`src/rtl/id_ex_stage.sv`:
```
// ID/EX pipeline register with load-use hazard detection, branch flush and
// saturating debug counters for stall and flush events.
module id_ex_stage #(
  parameter int DW    = 32,
  parameter int CNT_W = 16
) (
  input  logic             clk,
  input  logic             rst_n,
  input  logic             id_valid,
  input  logic [DW-1:0]    id_pc,
  input  logic [DW-1:0]    id_readda1,
  input  logic [DW-1:0]    id_readda2,
  input  logic [DW-1:0]    id_imm,
  input  logic [4:0]       id_rs,
  input  logic [4:0]       id_rt,
  input  logic [4:0]       id_rd,
  input  logic             id_regwrite,
  input  logic             id_memread,
  input  logic             id_memwrite,
  input  logic             id_memtoreg,
  input  logic             id_alusrc,
  input  logic             id_regdst,
  input  logic [3:0]       id_aluop,
  input  logic             flush,
  output logic             stall,
  output logic             ex_valid,
  output logic [DW-1:0]    ex_pc,
  output logic [DW-1:0]    ex_readda1,
  output logic [DW-1:0]    ex_readda2,
  output logic [DW-1:0]    ex_imm,
  output logic [4:0]       ex_rs,
  output logic [4:0]       ex_rt,
  output logic [4:0]       ex_writereg,
  output logic             ex_regwrite,
  output logic             ex_memread,
  output logic             ex_memwrite,
  output logic             ex_memtoreg,
  output logic             ex_alusrc,
  output logic [3:0]       ex_aluop,
  output logic [CNT_W-1:0] stall_count,
  output logic [CNT_W-1:0] flush_count
);

  logic             valid_q, valid_d;
  logic [DW-1:0]    pc_q, pc_d, rd1_q, rd1_d, rd2_q, rd2_d, imm_q, imm_d;
  logic [4:0]       rs_q, rs_d, rt_q, rt_d, wreg_q, wreg_d;
  logic             regwrite_q, regwrite_d, memread_q, memread_d;
  logic             memwrite_q, memwrite_d, memtoreg_q, memtoreg_d;
  logic             alusrc_q, alusrc_d;
  logic [3:0]       aluop_q, aluop_d;
  logic [CNT_W-1:0] stall_cnt_q, stall_cnt_d, flush_cnt_q, flush_cnt_d;
  logic             haz;

  // A load in EX whose destination feeds the decode instruction; $zero never counts.
  always_comb begin
    haz = valid_q & memread_q & (rt_q != 5'd0) & id_valid &
          ((rt_q == id_rs) | (rt_q == id_rt));
  end

  assign stall = rst_n & haz & ~flush;

  always_comb begin
    valid_d     = 1'b0;
    pc_d        = '0;
    rd1_d       = '0;
    rd2_d       = '0;
    imm_d       = '0;
    rs_d        = '0;
    rt_d        = '0;
    wreg_d      = '0;
    regwrite_d  = 1'b0;
    memread_d   = 1'b0;
    memwrite_d  = 1'b0;
    memtoreg_d  = 1'b0;
    alusrc_d    = 1'b0;
    aluop_d     = '0;
    stall_cnt_d = stall_cnt_q;
    flush_cnt_d = flush_cnt_q;
    if (flush) begin
      if (flush_cnt_q != '1) flush_cnt_d = flush_cnt_q + CNT_W'(1);
    end else if (haz) begin
      if (stall_cnt_q != '1) stall_cnt_d = stall_cnt_q + CNT_W'(1);
    end else begin
      // Datapath always loads; control is qualified so an empty slot can never write.
      valid_d    = id_valid;
      pc_d       = id_pc;
      rd1_d      = id_readda1;
      rd2_d      = id_readda2;
      imm_d      = id_imm;
      rs_d       = id_rs;
      rt_d       = id_rt;
      wreg_d     = id_valid ? (id_regdst ? id_rd : id_rt) : 5'd0;
      regwrite_d = id_valid & id_regwrite;
      memread_d  = id_valid & id_memread;
      memwrite_d = id_valid & id_memwrite;
      memtoreg_d = id_valid & id_memtoreg;
      alusrc_d   = id_valid & id_alusrc;
      aluop_d    = id_valid ? id_aluop : 4'd0;
    end
  end

  always_ff @(posedge clk) begin
    if (!rst_n) begin
      valid_q     <= 1'b0;
      pc_q        <= '0;
      rd1_q       <= '0;
      rd2_q       <= '0;
      imm_q       <= '0;
      rs_q        <= '0;
      rt_q        <= '0;
      wreg_q      <= '0;
      regwrite_q  <= 1'b0;
      memread_q   <= 1'b0;
      memwrite_q  <= 1'b0;
      memtoreg_q  <= 1'b0;
      alusrc_q    <= 1'b0;
      aluop_q     <= '0;
      stall_cnt_q <= '0;
      flush_cnt_q <= '0;
    end else begin
      valid_q     <= valid_d;
      pc_q        <= pc_d;
      rd1_q       <= rd1_d;
      rd2_q       <= rd2_d;
      imm_q       <= imm_d;
      rs_q        <= rs_d;
      rt_q        <= rt_d;
      wreg_q      <= wreg_d;
      regwrite_q  <= regwrite_d;
      memread_q   <= memread_d;
      memwrite_q  <= memwrite_d;
      memtoreg_q  <= memtoreg_d;
      alusrc_q    <= alusrc_d;
      aluop_q     <= aluop_d;
      stall_cnt_q <= stall_cnt_d;
      flush_cnt_q <= flush_cnt_d;
    end
  end

  assign ex_valid    = valid_q;
  assign ex_pc       = pc_q;
  assign ex_readda1  = rd1_q;
  assign ex_readda2  = rd2_q;
  assign ex_imm      = imm_q;
  assign ex_rs       = rs_q;
  assign ex_rt       = rt_q;
  assign ex_writereg = wreg_q;
  assign ex_regwrite = regwrite_q;
  assign ex_memread  = memread_q;
  assign ex_memwrite = memwrite_q;
  assign ex_memtoreg = memtoreg_q;
  assign ex_alusrc   = alusrc_q;
  assign ex_aluop    = aluop_q;
  assign stall_count = stall_cnt_q;
  assign flush_count = flush_cnt_q;

endmodule
```
`config.mk`:
```
export PLATFORM = ihp-sg13g2
export DESIGN_NAME = id_ex_stage
export DESIGN_NICKNAME = d
export VERILOG_FILES = /design/src/rtl/id_ex_stage.sv
export SDC_FILE = /design/constraint.sdc
export NUM_CORES = 1
export LEC_CHECK = 0
export BUFFER_PORTS_ARGS = -buffer_cell sg13g2_buf_1
export CAP_MARGIN = 10
export CORE_ASPECT_RATIO = 0.9
export CORE_MARGIN = 20
export CORE_UTILIZATION = 44
export DETAILED_ROUTE_END_ITERATION = 7
export MAX_ROUTING_LAYER = Metal4
export PLACE_DENSITY = 0.78
export SYNTH_ARGS = -nofsm -noshare
export SYNTH_HDL_FRONTEND = slang
export SYNTH_SLANG_ARGS = --single-unit
```
`constraint.sdc`:
```
create_clock -name clk -period 1.21 [get_ports clk]
set_input_delay 0.3025 -clock clk [delete_from_list [all_inputs] [get_ports clk]]
set_output_delay 0.3025 -clock clk [all_outputs]
set_load 0.02 [all_outputs]
```
# [Yosys cells after proc, flatten, opt, wreduce, memory -nomap -nowiden]
# Cells that the tools add are included.
# Widths: inputs -> output; s select.
[op_classes] n_reduce_logical=5 n_mux=1 n_bitwise=15 addsub=2 n_eq_ne=4
[ops] operator="$add 16x1->16 const B" n=2
[ops] operator="$ne 16x16->1 const B" n=2
[ops] operator="$and 1x1->1" n=11
[ops] operator="$eq 5x5->1" n=2
[ops] operator="$mux 5" n=1
[ops] operator="$reduce_bool 5->1" n=1
[ops] operator="$reduce_or 4->1" n=1
[ops] operator="$not 1->1" n=3
[ops] operator="$reduce_and 3->1" n=1
[ops] operator="$reduce_or 3->1" n=1
[ops] operator="$reduce_and 2->1" n=1
[ops] operator="$or 1x1->1" n=1
[word_totals] in_bits=157 word_cells=43 out_inout_bits=186 register_bits=185

# [Depth between registers and ports, before layout]
# Gate-level depths: netlist of the first run.
[depth] word_depth=6 mapped_depth=9 depth_no_buf=5

# [Worst setup path after synthesis of the first run]
# OpenSTA, ideal clock, no wires.
[synth_path] path_kind="in2out" start="in id_rt[3]" end="out stall" setup_slack_ns=-0.131 arrival_ns=1.038 n_path_buf=2 cell_stages=6 required_time_ns=0.907 cell_sequence="xor2_1 > nor3_1 > a22oi_1 > buf_8 > buf_4 > nor3_1"
[synth_via] elab_chain_cells=5
[synth_lines] element="start: declaration" line="15" source="input logic [4:0] id_rt,"
[synth_lines] element="$eq 5x5->1" line="57" source="((rt_q == id_rs) | (rt_q == id_rt));"
[synth_lines] element="$or 1x1->1" line="57"
[synth_lines] element="$and 1x1->1" line="56" source="haz = valid_q & memread_q & (rt_q != 5'd0) & id_valid &"
[synth_lines] element="$and 1x1->1 (2 in a row)" line="60" source="assign stall = rst_n & haz & ~flush;"
[synth_lines] element="end: declaration" line="25" source="output logic stall,"
# No other way between the ends.

# [Worst setup path in the final report of the first run]
[layout_path] start="reg rt_q[3] (netlist: ex_rt[3])" end="out stall"
[layout_via] elab_chain_cells=6 elab_cells_between_ends=9 classes_between="eq/ne: 2; bitwise: 6; reduce/logical: 1"
[layout_lines] element="start: declaration" line="46" source="logic [4:0] rs_q, rs_d, rt_q, rt_d, wreg_q, wreg_d;"
[layout_lines] element="start signal: assignment" line="127" source="rt_q <= rt_d;"
[layout_lines] element="$reduce_bool 5->1" line="56"
[layout_lines] element="$and 1x1->1 (2 in a row)" line="56"
[layout_lines] element="$and 1x1->1 (*)" line="56"
[layout_lines] element="$and 1x1->1 (*) (2 in a row)" line="60"
# Every way passes the cells marked *; elsewhere a longest branch is shown, timed or not.

==> results by group, run 1 <==
Outcome
  • Status: finished, violations left
  • Violated checks: max-fanout violations, negative setup slack

Finish
  • Final #Nets: 1,535
  • Fin cells: 1,384
  • Non-Filler Cell Area, Final: 0.02154 mm2
  • Post-layout util: 71.72%
  • Fill count: 1,264
  • Synth-to-Final Area Change: 58.89%
  • N_diodes: 0
  • Share of post-route cells with drive strength above 1: 21.75%

Drt
  • Avg WL per Cell: 25.02 um
  • Metal3 WL: 14,070 um
  • DRT Pass-1 Iters: 4
  • # DRC: 0
  • Vias per inst: 4.424
  • Routed wire length: 34,620 um
  • Initial DRC count: 348
  • Antenna-violating nets left: 0
  • Metal4 WL post-DR: 509 um
  • WL Metal2: 20,050 um
  • Via count: 6,123

Global route
  • Vias in the first global route: 6,323
  • Total Routing Usage GR: 13.09%
  • Metal3 global-route usage: 14.40%
  • Antenna violations before repair: 0
  • Largest net degree at the start of global routing: 17
  • Busiest grt layer: Metal2
  • Metal4 Resource Use GR: 0.08625%
  • Metal2 global-route usage: 24.37%
  • Global-route wire length before repair: 48,530 um
  • Remaining global-route overflow: 0

Timing
  • Post-layout min period: 1619 ps
  • Period utilization: 133.8%
  • Final Hold Fails: 0
  • Worst Hold Slack: 73.11 ps
  • TNS Setup: -42,130 ps
  • Setup ws final: -408.5 ps
  • Max Fclk: 0.6179 GHz
  • Max-slew violations: 0
  • Final Setup Violations: 170
  • Normalized max-slew margin: 91.03%
  • Pins over their fanout limit: 1
  • Worst-Margin Slew: 224.8 ps
  • Final Skew: 6.178 ps
  • Unrepaired setup endpoints after global routing: yes

Die
  • Full die area: 0.04648 mm2
  • Num rows: 43
  • Starting Density: 45.14%
  • CORE AREA: 0.03004 mm2
  • Chip width: 225.0 um
  • Num tapcells: 0
  • Io pins: 343
  • Die height: 206.5 um

Placement
  • Placed insts: 1,300
  • Hpwl dp: 26,890 um
  • I/O Buffers: 342
  • Placer Congestion: 0.7945
  • Placement Setup Slack: -416.7 ps
  • Placed inst area: 0.01830 mm2

Pwr
  • Pwr/cell area: 716.2 mW/mm2
  • Power, Total: 15.43 mW
  • Lkg Pwr: 712.2 nW
  • Max VDD drop: 0.007541 V

Synth
  • Yosys cell types: 34
  • Synth Flop Type: dfrbpq_1
  • Average cell area after synthesis: 18.99 um2
  • Synth top area share: 66.84%
  • Area leader, netlist: dfrbpq_1
  • #FFs+latches synth: 185
  • Post-synthesis sequential area ratio: 66.84%
  • Ys Warns: 1
  • Mapped cell area: 0.01356 mm2
  • Mapped Cells: 714
  • Most frequent cells after synthesis: 185 x dfrbpq_1, 172 x nor2_1, 155 x inv_1
  • Main area contributors after synthesis: dfrbpq_1 67%, nor2_1 9.2%, inv_1 6.2%
  • Most instantiated library cell after synthesis: dfrbpq_1

Clock network
  • CTS max path bufs: 3
  • Clock sink count: 185
  • Clock latency at the later pin of the worst-skew pair: 370 ps
  • CTS H-tree depth: 5
  • Cts bufs inserted: 49
  • CTS tree: done
  • # hold bufs at CTS: 0
  • Reg clk slew, reported paths: 30 ps
  • CTS root buf: buf_8

Critical path
  • Arr. time, crit path: 1320 ps
  • CP max FO: 3
  • Crit start category: flip-flop
  • Crit-path max cell delay: 200 ps
  • Worst Path Required: 910 ps
  • Crit path capture type: output pin
  • Worst path cell trace: buf_4 -> or4_1 -> o21ai_1 -> nand2b_1 -> nor3_2 -> buf_2
  • Buf/Inv on CP: 2
  • Slowest cell on crit path: or4_1
  • CP Class: reg2out
  • Delay-heaviest family, CP: simple AND/OR/NAND/NOR gates

Job
  • Max_cap viols: 0

Worst hold path
  • HP Class: in2reg
## layout by cell type, fill, tap and decap left out, types with 2 or more instances in the layout
master	Yosys	layout
nand3_1	11	11
nor2_2	1	140
nand2b_1	2	2
buf_1	8	399
nor2b_1	4	3
xor2_1	10	10
nor3_2	1	23
dfrbpq_1	185	177
o21ai_1	6	6
and3_1	4	4
and4_2	2	2
mux2_1	14	14
nand4_1	8	8
dfrbpq_2	0	8
a21oi_1	15	15
buf_4	2	6
buf_2	11	15
xnor2_1	8	8
and2_1	17	17
and4_1	3	3
nand2_1	11	11
buf_16	0	48
tiehi	1	185
nor4_2	5	11
or4_1	3	3
buf_8	13	45
nor3_1	29	7
nor2_1	172	33
inv_1	155	162
## power by group
group,internal (mW),switching [mW],total (mW)
logic,0.469,0.580,1.05
registers,8.50,0.0351,8.54
clock network,3.95,1.90,5.84
total,12.9,2.51,15.4
## layout make-up
cell class                 instances  area [um2]  area share, %
multi-input combinational        339        3885          18.03
timing repair buffer             463        4846          22.49
clock buffer                      50        1511          7.015
tie                              185        1343          6.232
sequential                       185        9077          42.13
inverter                         155       843.7          3.916
clock inverter                     7       38.10         0.1769
## tightest hold or removal path: cells and delay by family
kind | cells | cell delay [ps]
buffers and inverters | 2 | 80
and+or+nand+nor | 1 | 30
## registers in the layout (all words and copies together) (netlist names)
name and cells:
ex_imm 32, ex_pc 32, ex_readda1 32, ex_readda2 32
flush_count 16, stall_count 16, ex_rs 5, ex_rt 5
ex_writereg 5, ex_aluop 4, ex_alusrc 1, ex_memread 1
ex_memtoreg 1, ex_memwrite 1, ex_regwrite 1, ex_valid 1
## cells by family after synthesis
kind of cell,after synthesis,synth area share (%)
AOI/OAI and AO/OA,22,1.485
xor gates and xnor gates,18,1.927
buffers and inverters,189,9.862
DFF,185,66.84
muxes,14,1.873
other,1,0.05353
and+or+nand+nor,285,17.96
## final timing paths
kind | end | slack [ps] | start | cells past startpoint
min | ex_imm[3] | 70 | id_imm[3] | 3
max | stall | -410 | ex_rt[3] | 6
min reg2reg | flush_count[5] | 300 | flush_count[5] | 2
max reg2reg | ex_writereg[2] | -320 | ex_rt[3] | 10
## what timing repair did
action,4_1_cts,5_1_grt
gates cloned,0,0
pin swaps,8,25
endpoints found under the setup margin,171,180
setup buffers,22,24
gates resized for setup,67,121
## layer usage
metal / part of all wire (%) / up-vias
Metal1: - / 3459
Metal2: 58 / 2584
Metal3: 41 / 80
Metal4: 1.5 / 0
Metal5: 0 / -
(Power assumes the default switching activity.)
==> run 2, diff against run 1 <==
--- a/config.mk
+++ b/config.mk
@@ -7,12 +7,14 @@
 export LEC_CHECK = 0
 export BUFFER_PORTS_ARGS = -buffer_cell sg13g2_buf_1
 export CAP_MARGIN = 10
+export CELL_PAD_IN_SITES_DETAIL_PLACEMENT = 0
+export CELL_PAD_IN_SITES_GLOBAL_PLACEMENT = 1
 export CORE_ASPECT_RATIO = 0.9
 export CORE_MARGIN = 20
-export CORE_UTILIZATION = 44
+export CORE_UTILIZATION = 34
 export DETAILED_ROUTE_END_ITERATION = 7
 export MAX_ROUTING_LAYER = Metal4
-export PLACE_DENSITY = 0.78
+export PLACE_DENSITY_LB_ADDON = 0.1
 export SYNTH_ARGS = -nofsm -noshare
 export SYNTH_HDL_FRONTEND = slang
 export SYNTH_SLANG_ARGS = --single-unit
==> results by group, run 2 (synthesis gave the netlist of run 1 again) <==
Drt
  • Initial DRC count: 213
  • Via count: 5,780
  • DRT Pass-1 Iters: 4
  • WL Metal2: 18,190 um
  • # DRC: 0
  • Metal4 WL post-DR: 216 um
  • Metal3 WL: 15,130 um
  • Avg WL per Cell: 24.32 um
  • Routed wire length: 33,530 um
  • Vias per inst: 4.191
  • Highest metal used: Metal4
  • Antenna-violating nets left: 0

Pwr
  • Switching Share: 16.20%
  • Max VDD drop: 0.01057 V
  • Clock power frac: 38.7%
  • Seq pwr share: 56.0%
  • Combinational share of power: 5.3%
  • Sw Pwr: 2.469 mW
  • Lkg Pwr: 1269 nW
  • Int Pwr: 12.77 mW
  • Pwr/cell area: 756.1 mW/mm2
  • Power, Total: 15.24 mW

Timing
  • Final Hold Fails: 0
  • Max-slew violations: 0
  • Normalized max-slew margin: 92.94%
  • Worst-Margin Slew: 177.0 ps
  • Period utilization: 126.7%
  • Pins over their fanout limit: 1
  • Unrepaired setup endpoints after global routing: yes
  • Worst Hold Slack: 66.97 ps
  • Post-layout min period: 1533 ps
  • Final Skew: 10.14 ps
  • Final Setup Violations: 170
  • Max Fclk: 0.6522 GHz
  • Setup ws final: -323.2 ps

Critical path
  • Worst Path Required: 910 ps
  • CP max FO: 4
  • Crit path capture type: output pin
  • Crit start category: flip-flop
  • CP Class: reg2out
  • Arr. time, crit path: 1230 ps

Global route
  • Vias in the first global route: 6,410
  • Global-route wire length before repair: 48,920 um
  • Remaining global-route overflow: 0
  • Largest net degree at the start of global routing: 17
  • Antenna violations before repair: 0
  • Total Routing Usage GR: 10.81%

Clock network
  • CTS root buf: buf_8
  • # hold bufs at CTS: 0
  • CTS H-tree depth: 5
  • CTS max path bufs: 3
  • Cts bufs inserted: 49
  • CTS tree: done
  • Reg clk slew, reported paths: 30 ps
  • Clock sink count: 185
  • Clock latency at the later pin of the worst-skew pair: 380 ps

Outcome
  • Violated checks: max-fanout violations, negative setup slack
  • Status: finished, violations left

Finish
  • Fill count: 2,310
  • Commonest non-fill, non-tap cells in the layout: 397 x buf_1, 185 x tiehi, 176 x dfrbpq_1
  • Final #Nets: 1,529
  • Synth-to-Final Area Change: 48.68%
  • N_diodes: 0
  • Most common cell after layout, fill and taps aside: buf_1
  • Share of post-route cells with drive strength above 1: 15.74%

Die
  • Io pins: 343
  • Full die area: 0.05748 mm2
  • Die height: 229.5 um
  • Num rows: 49
  • Starting Density: 34.82%
  • Chip width: 250.5 um
  • CORE AREA: 0.03894 mm2
  • Num tapcells: 0

Placement
  • Hpwl dp: 27,650 um
  • Placer Congestion: 0.7695
  • I/O Buffers: 342

Job
  • Max_cap viols: 0

Worst hold path
  • HP Class: in2reg
==> run 2: changes by cell type in the layout (fill, tap and decap cells not counted), moves of 15 or more <==
cell,change
nor2_2,-69
buf_16,-29
nor3_2,-15
nor2_1,+69
nor3_1,+15
buf_2,+19
==> run 2: power groups by stage <==
stage | clock [mW] | combinational [mW] | sequential [mW]
floorplan | 0 | 0.341 | 8.72
global placement | 0 | 0.783 | 8.60
detailed placement | 0 | 0.785 | 8.60
CTS | 6.04 | 0.807 | 8.53
global route | 6.32 | 0.904 | 8.54
finish | 5.91 | 0.806 | 8.53
==> run 2: final cells by class <==
type | count | area [um2] | area share, %
inverters | 155 | 843.7 | 4.185
clock buffers | 51 | 1519 | 7.533
clock inverters | 7 | 38.10 | 0.1890
multi-input cells | 339 | 3536 | 17.54
tie cells | 185 | 1343 | 6.660
repair buffers | 457 | 3801 | 18.86
flip-flops and latches | 185 | 9079 | 45.04
==> run 2: final timing paths <==
| path | slack [ps] | cells past startpoint | from | end |
|---|---|---|---|---|
| worst min-delay path | 70 | 3 | id_readda1[23] | ex_readda1[23] |
| worst min register to register | 320 | 2 | flush_count[5] | flush_count[5] |
| worst max-delay path | -320 | 6 | ex_rt[1] | stall |
| worst max register to register | -220 | 9 | ex_rt[1] | ex_writereg[3] |
==> run 2: timing repair <==
action,4_1_cts,5_1_grt
pin swaps,9,9
cloned,0,0
endpoints found under the setup margin,159,182
setup buffers,5,2
resized for setup,27,23
==> run 2: through the flow <==
stage | area, um2 | std cells | util (%) | TNS (ps) | setup slack, ps
after floorplan | 15390 | 898 | - | -3849 | -54.26
after detailed placement | 18290 | 1314 | 46.98 | -38970 | -290.1
after CTS | 20050 | 1377 | 51.50 | -27040 | -368.0
after global placement | 18290 | 1314 | 46.98 | -35220 | -287.0
after global routing | 20160 | 1379 | 51.77 | -39610 | -412.4
final | 20160 | 1379 | 51.77 | -23790 | -323.2
==> run 2: layer usage <==
layer	global-route usage, %	vias to the layer above
Metal4	0	0
Metal2	19.07	2319
Metal3	12.80	14
Metal1	-	3447
Metal5	-	-
==> run 2: worst max-delay path: stages, from the launching register on <==
cell	delay, ps
dfrbpq_2	200
or4_1	210
o21ai_1	100
buf_4	120
nand2b_2	90
nor3_2	40
buf_2	100
==> run 3, diff against run 2 <==
--- a/config.mk
+++ b/config.mk
@@ -9,7 +9,6 @@
 export CAP_MARGIN = 10
 export CELL_PAD_IN_SITES_DETAIL_PLACEMENT = 0
 export CELL_PAD_IN_SITES_GLOBAL_PLACEMENT = 1
-export CORE_ASPECT_RATIO = 0.9
 export CORE_MARGIN = 20
 export CORE_UTILIZATION = 34
 export DETAILED_ROUTE_END_ITERATION = 7
==> results by group, run 3 (synthesis gave the netlist of run 1 again) <==
Timing
  • Unrepaired setup endpoints after global routing: yes
  • Final Hold Fails: 0
  • Max-slew violations: 0
  • Worst-Margin Slew: 250.4 ps
  • Normalized max-slew margin: 90.01%
  • Post-layout min period: 1529 ps
  • Final Setup Violations: 170
  • Setup ws final: -318.6 ps
  • Period utilization: 126.3%
  • Max Fclk: 0.6542 GHz
  • Final Skew: 4.910 ps
  • Pins over their fanout limit: 1

Critical path
  • Worst Path Required: 910 ps
  • Crit start category: flip-flop
  • Worst Reg2Reg Path Length in Cells: 10
  • Reg2Reg Capture Point: ex_memtoreg
  • Reg-to-reg slack, setup: -220 ps
  • CP Class: reg2out
  • CP max FO: 4
  • Arr. time, crit path: 1230 ps
  • Reg-to-Reg Start: ex_rt[0]
  • Crit path capture type: output pin

Placement
  • Placed insts: 1,311
  • Placement Setup Slack: -509.3 ps
  • Placer Congestion: 0.7594
  • Hpwl dp: 27,970 um
  • I/O Buffers: 342

Die
  • CORE AREA: 0.03915 mm2
  • Full die area: 0.05746 mm2
  • Die height: 239.7 um
  • Num rows: 52
  • Starting Density: 34.63%
  • Chip width: 239.7 um
  • Num tapcells: 0
  • Io pins: 343

Pwr
  • Pwr/cell area: 712.9 mW/mm2
  • Max VDD drop: 0.01587 V
  • Lkg Pwr: 1225 nW

Clock network
  • Cts bufs inserted: 49
  • CTS tree: done
  • # hold bufs at CTS: 0
  • CTS H-tree depth: 5
  • CTS root buf: buf_8
  • Reg clk slew, reported paths: 30 ps
  • Clock latency at the later pin of the worst-skew pair: 370 ps
  • Clock sink count: 185
  • CTS max path bufs: 3

Global route
  • Largest net degree at the start of global routing: 17
  • Global-route wire length before repair: 49,370 um
  • Total Routing Usage GR: 10.79%
  • Remaining global-route overflow: 0
  • Vias in the first global route: 6,416
  • Antenna violations before repair: 0

Job
  • Max_cap viols: 0

Drt
  • Initial DRC count: 214
  • Avg WL per Cell: 24.52 um
  • Vias per inst: 4.232
  • # DRC: 0
  • DRT Pass-1 Iters: 4
  • Via count: 5,933
  • Antenna-violating nets left: 0
  • Routed wire length: 34,380 um

Finish
  • Synth-to-Final Area Change: 60.12%
  • Most common cell after layout, fill and taps aside: buf_1
  • Share of post-route cells with drive strength above 1: 21.97%
  • Area occupied by multi-input gates: 0.003872 mm2
  • Commonest non-fill, non-tap cells in the layout: 409 x buf_1, 185 x tiehi, 176 x dfrbpq_1
  • Final #Nets: 1,554
  • N_diodes: 0
  • Fin cells: 1,402
  • Register Area: 0.009079 mm2
  • Post-layout util: 55.45%
  • Fill count: 2,228

Worst hold path
  • Hold path start: id_readda1[27]
  • Hold Crit Depth: 3
  • WHS Endpoint: ex_readda1[27]
  • HP Class: in2reg

Outcome
  • Status: finished, violations left
  • Violated checks: max-fanout violations, negative setup slack
-- run 3: per-stage QoR --
step	hold WS (ps)	TNS, ps	power, mW	cell area [um2]
6_report	71.90	-28430	15.48	21710
2_1_floorplan	333.6	-3849	9.058	15390
3_3_place_gp	301.4	-29980	9.406	18380
4_1_cts	40.34	-23570	15.37	20150
5_1_grt	35.30	-40280	15.96	21710
3_5_place_dp	296.7	-38770	9.411	18390
-- run 3: worst max path at each step --
stage	from	end	slack, ps	depth (start not counted)
floorplan	stall_count[2]	stall_count[13]	-50	6
global placement	id_rs[1]	ex_pc[26]	-220	9
detailed placement	id_rs[1]	ex_pc[24]	-510	10
CTS	ex_rt[1]	stall	-360	5
global route	ex_rt[4]	stall	-420	6
finish	ex_rt[0]	stall	-320	5
-- run 3: final cells by class --
cell class                 instances  area share, %
clock buffer                      49          6.928
timing repair buffer             482          23.17
multi-input combinational        339          17.83
tie                              185          6.184
clock inverter                     7         0.1755
inverter                         155          3.886
sequential                       185          41.82
-- run 3: where the power goes --
group	internal, mW	total, mW	switching, mW
Clock	3.94	5.90	1.96
Sequential	8.50	8.54	0.0333
Combinational	0.487	1.04	0.557
Total	12.9	15.5	2.55
-- run 3: critical path, cell delays in order, from the launching register on --
cell and delay [ps]:
dfrbpq_2 200, or4_1 200, o21ai_1 180, nand2b_1 130, nor3_2 40, buf_2 100
-- run 3: routing by layer --
layer   wire, um  track usage, %
Metal4       529               0
Metal2     18840           19.29
Metal3     15020           12.60
Metal5         0               -
-- run 3: repair_timing --
item,in CTS,in global routing
setup buffers,7,31
endpoints found under the setup margin,155,180
pin swaps,11,21
resized for setup,26,174
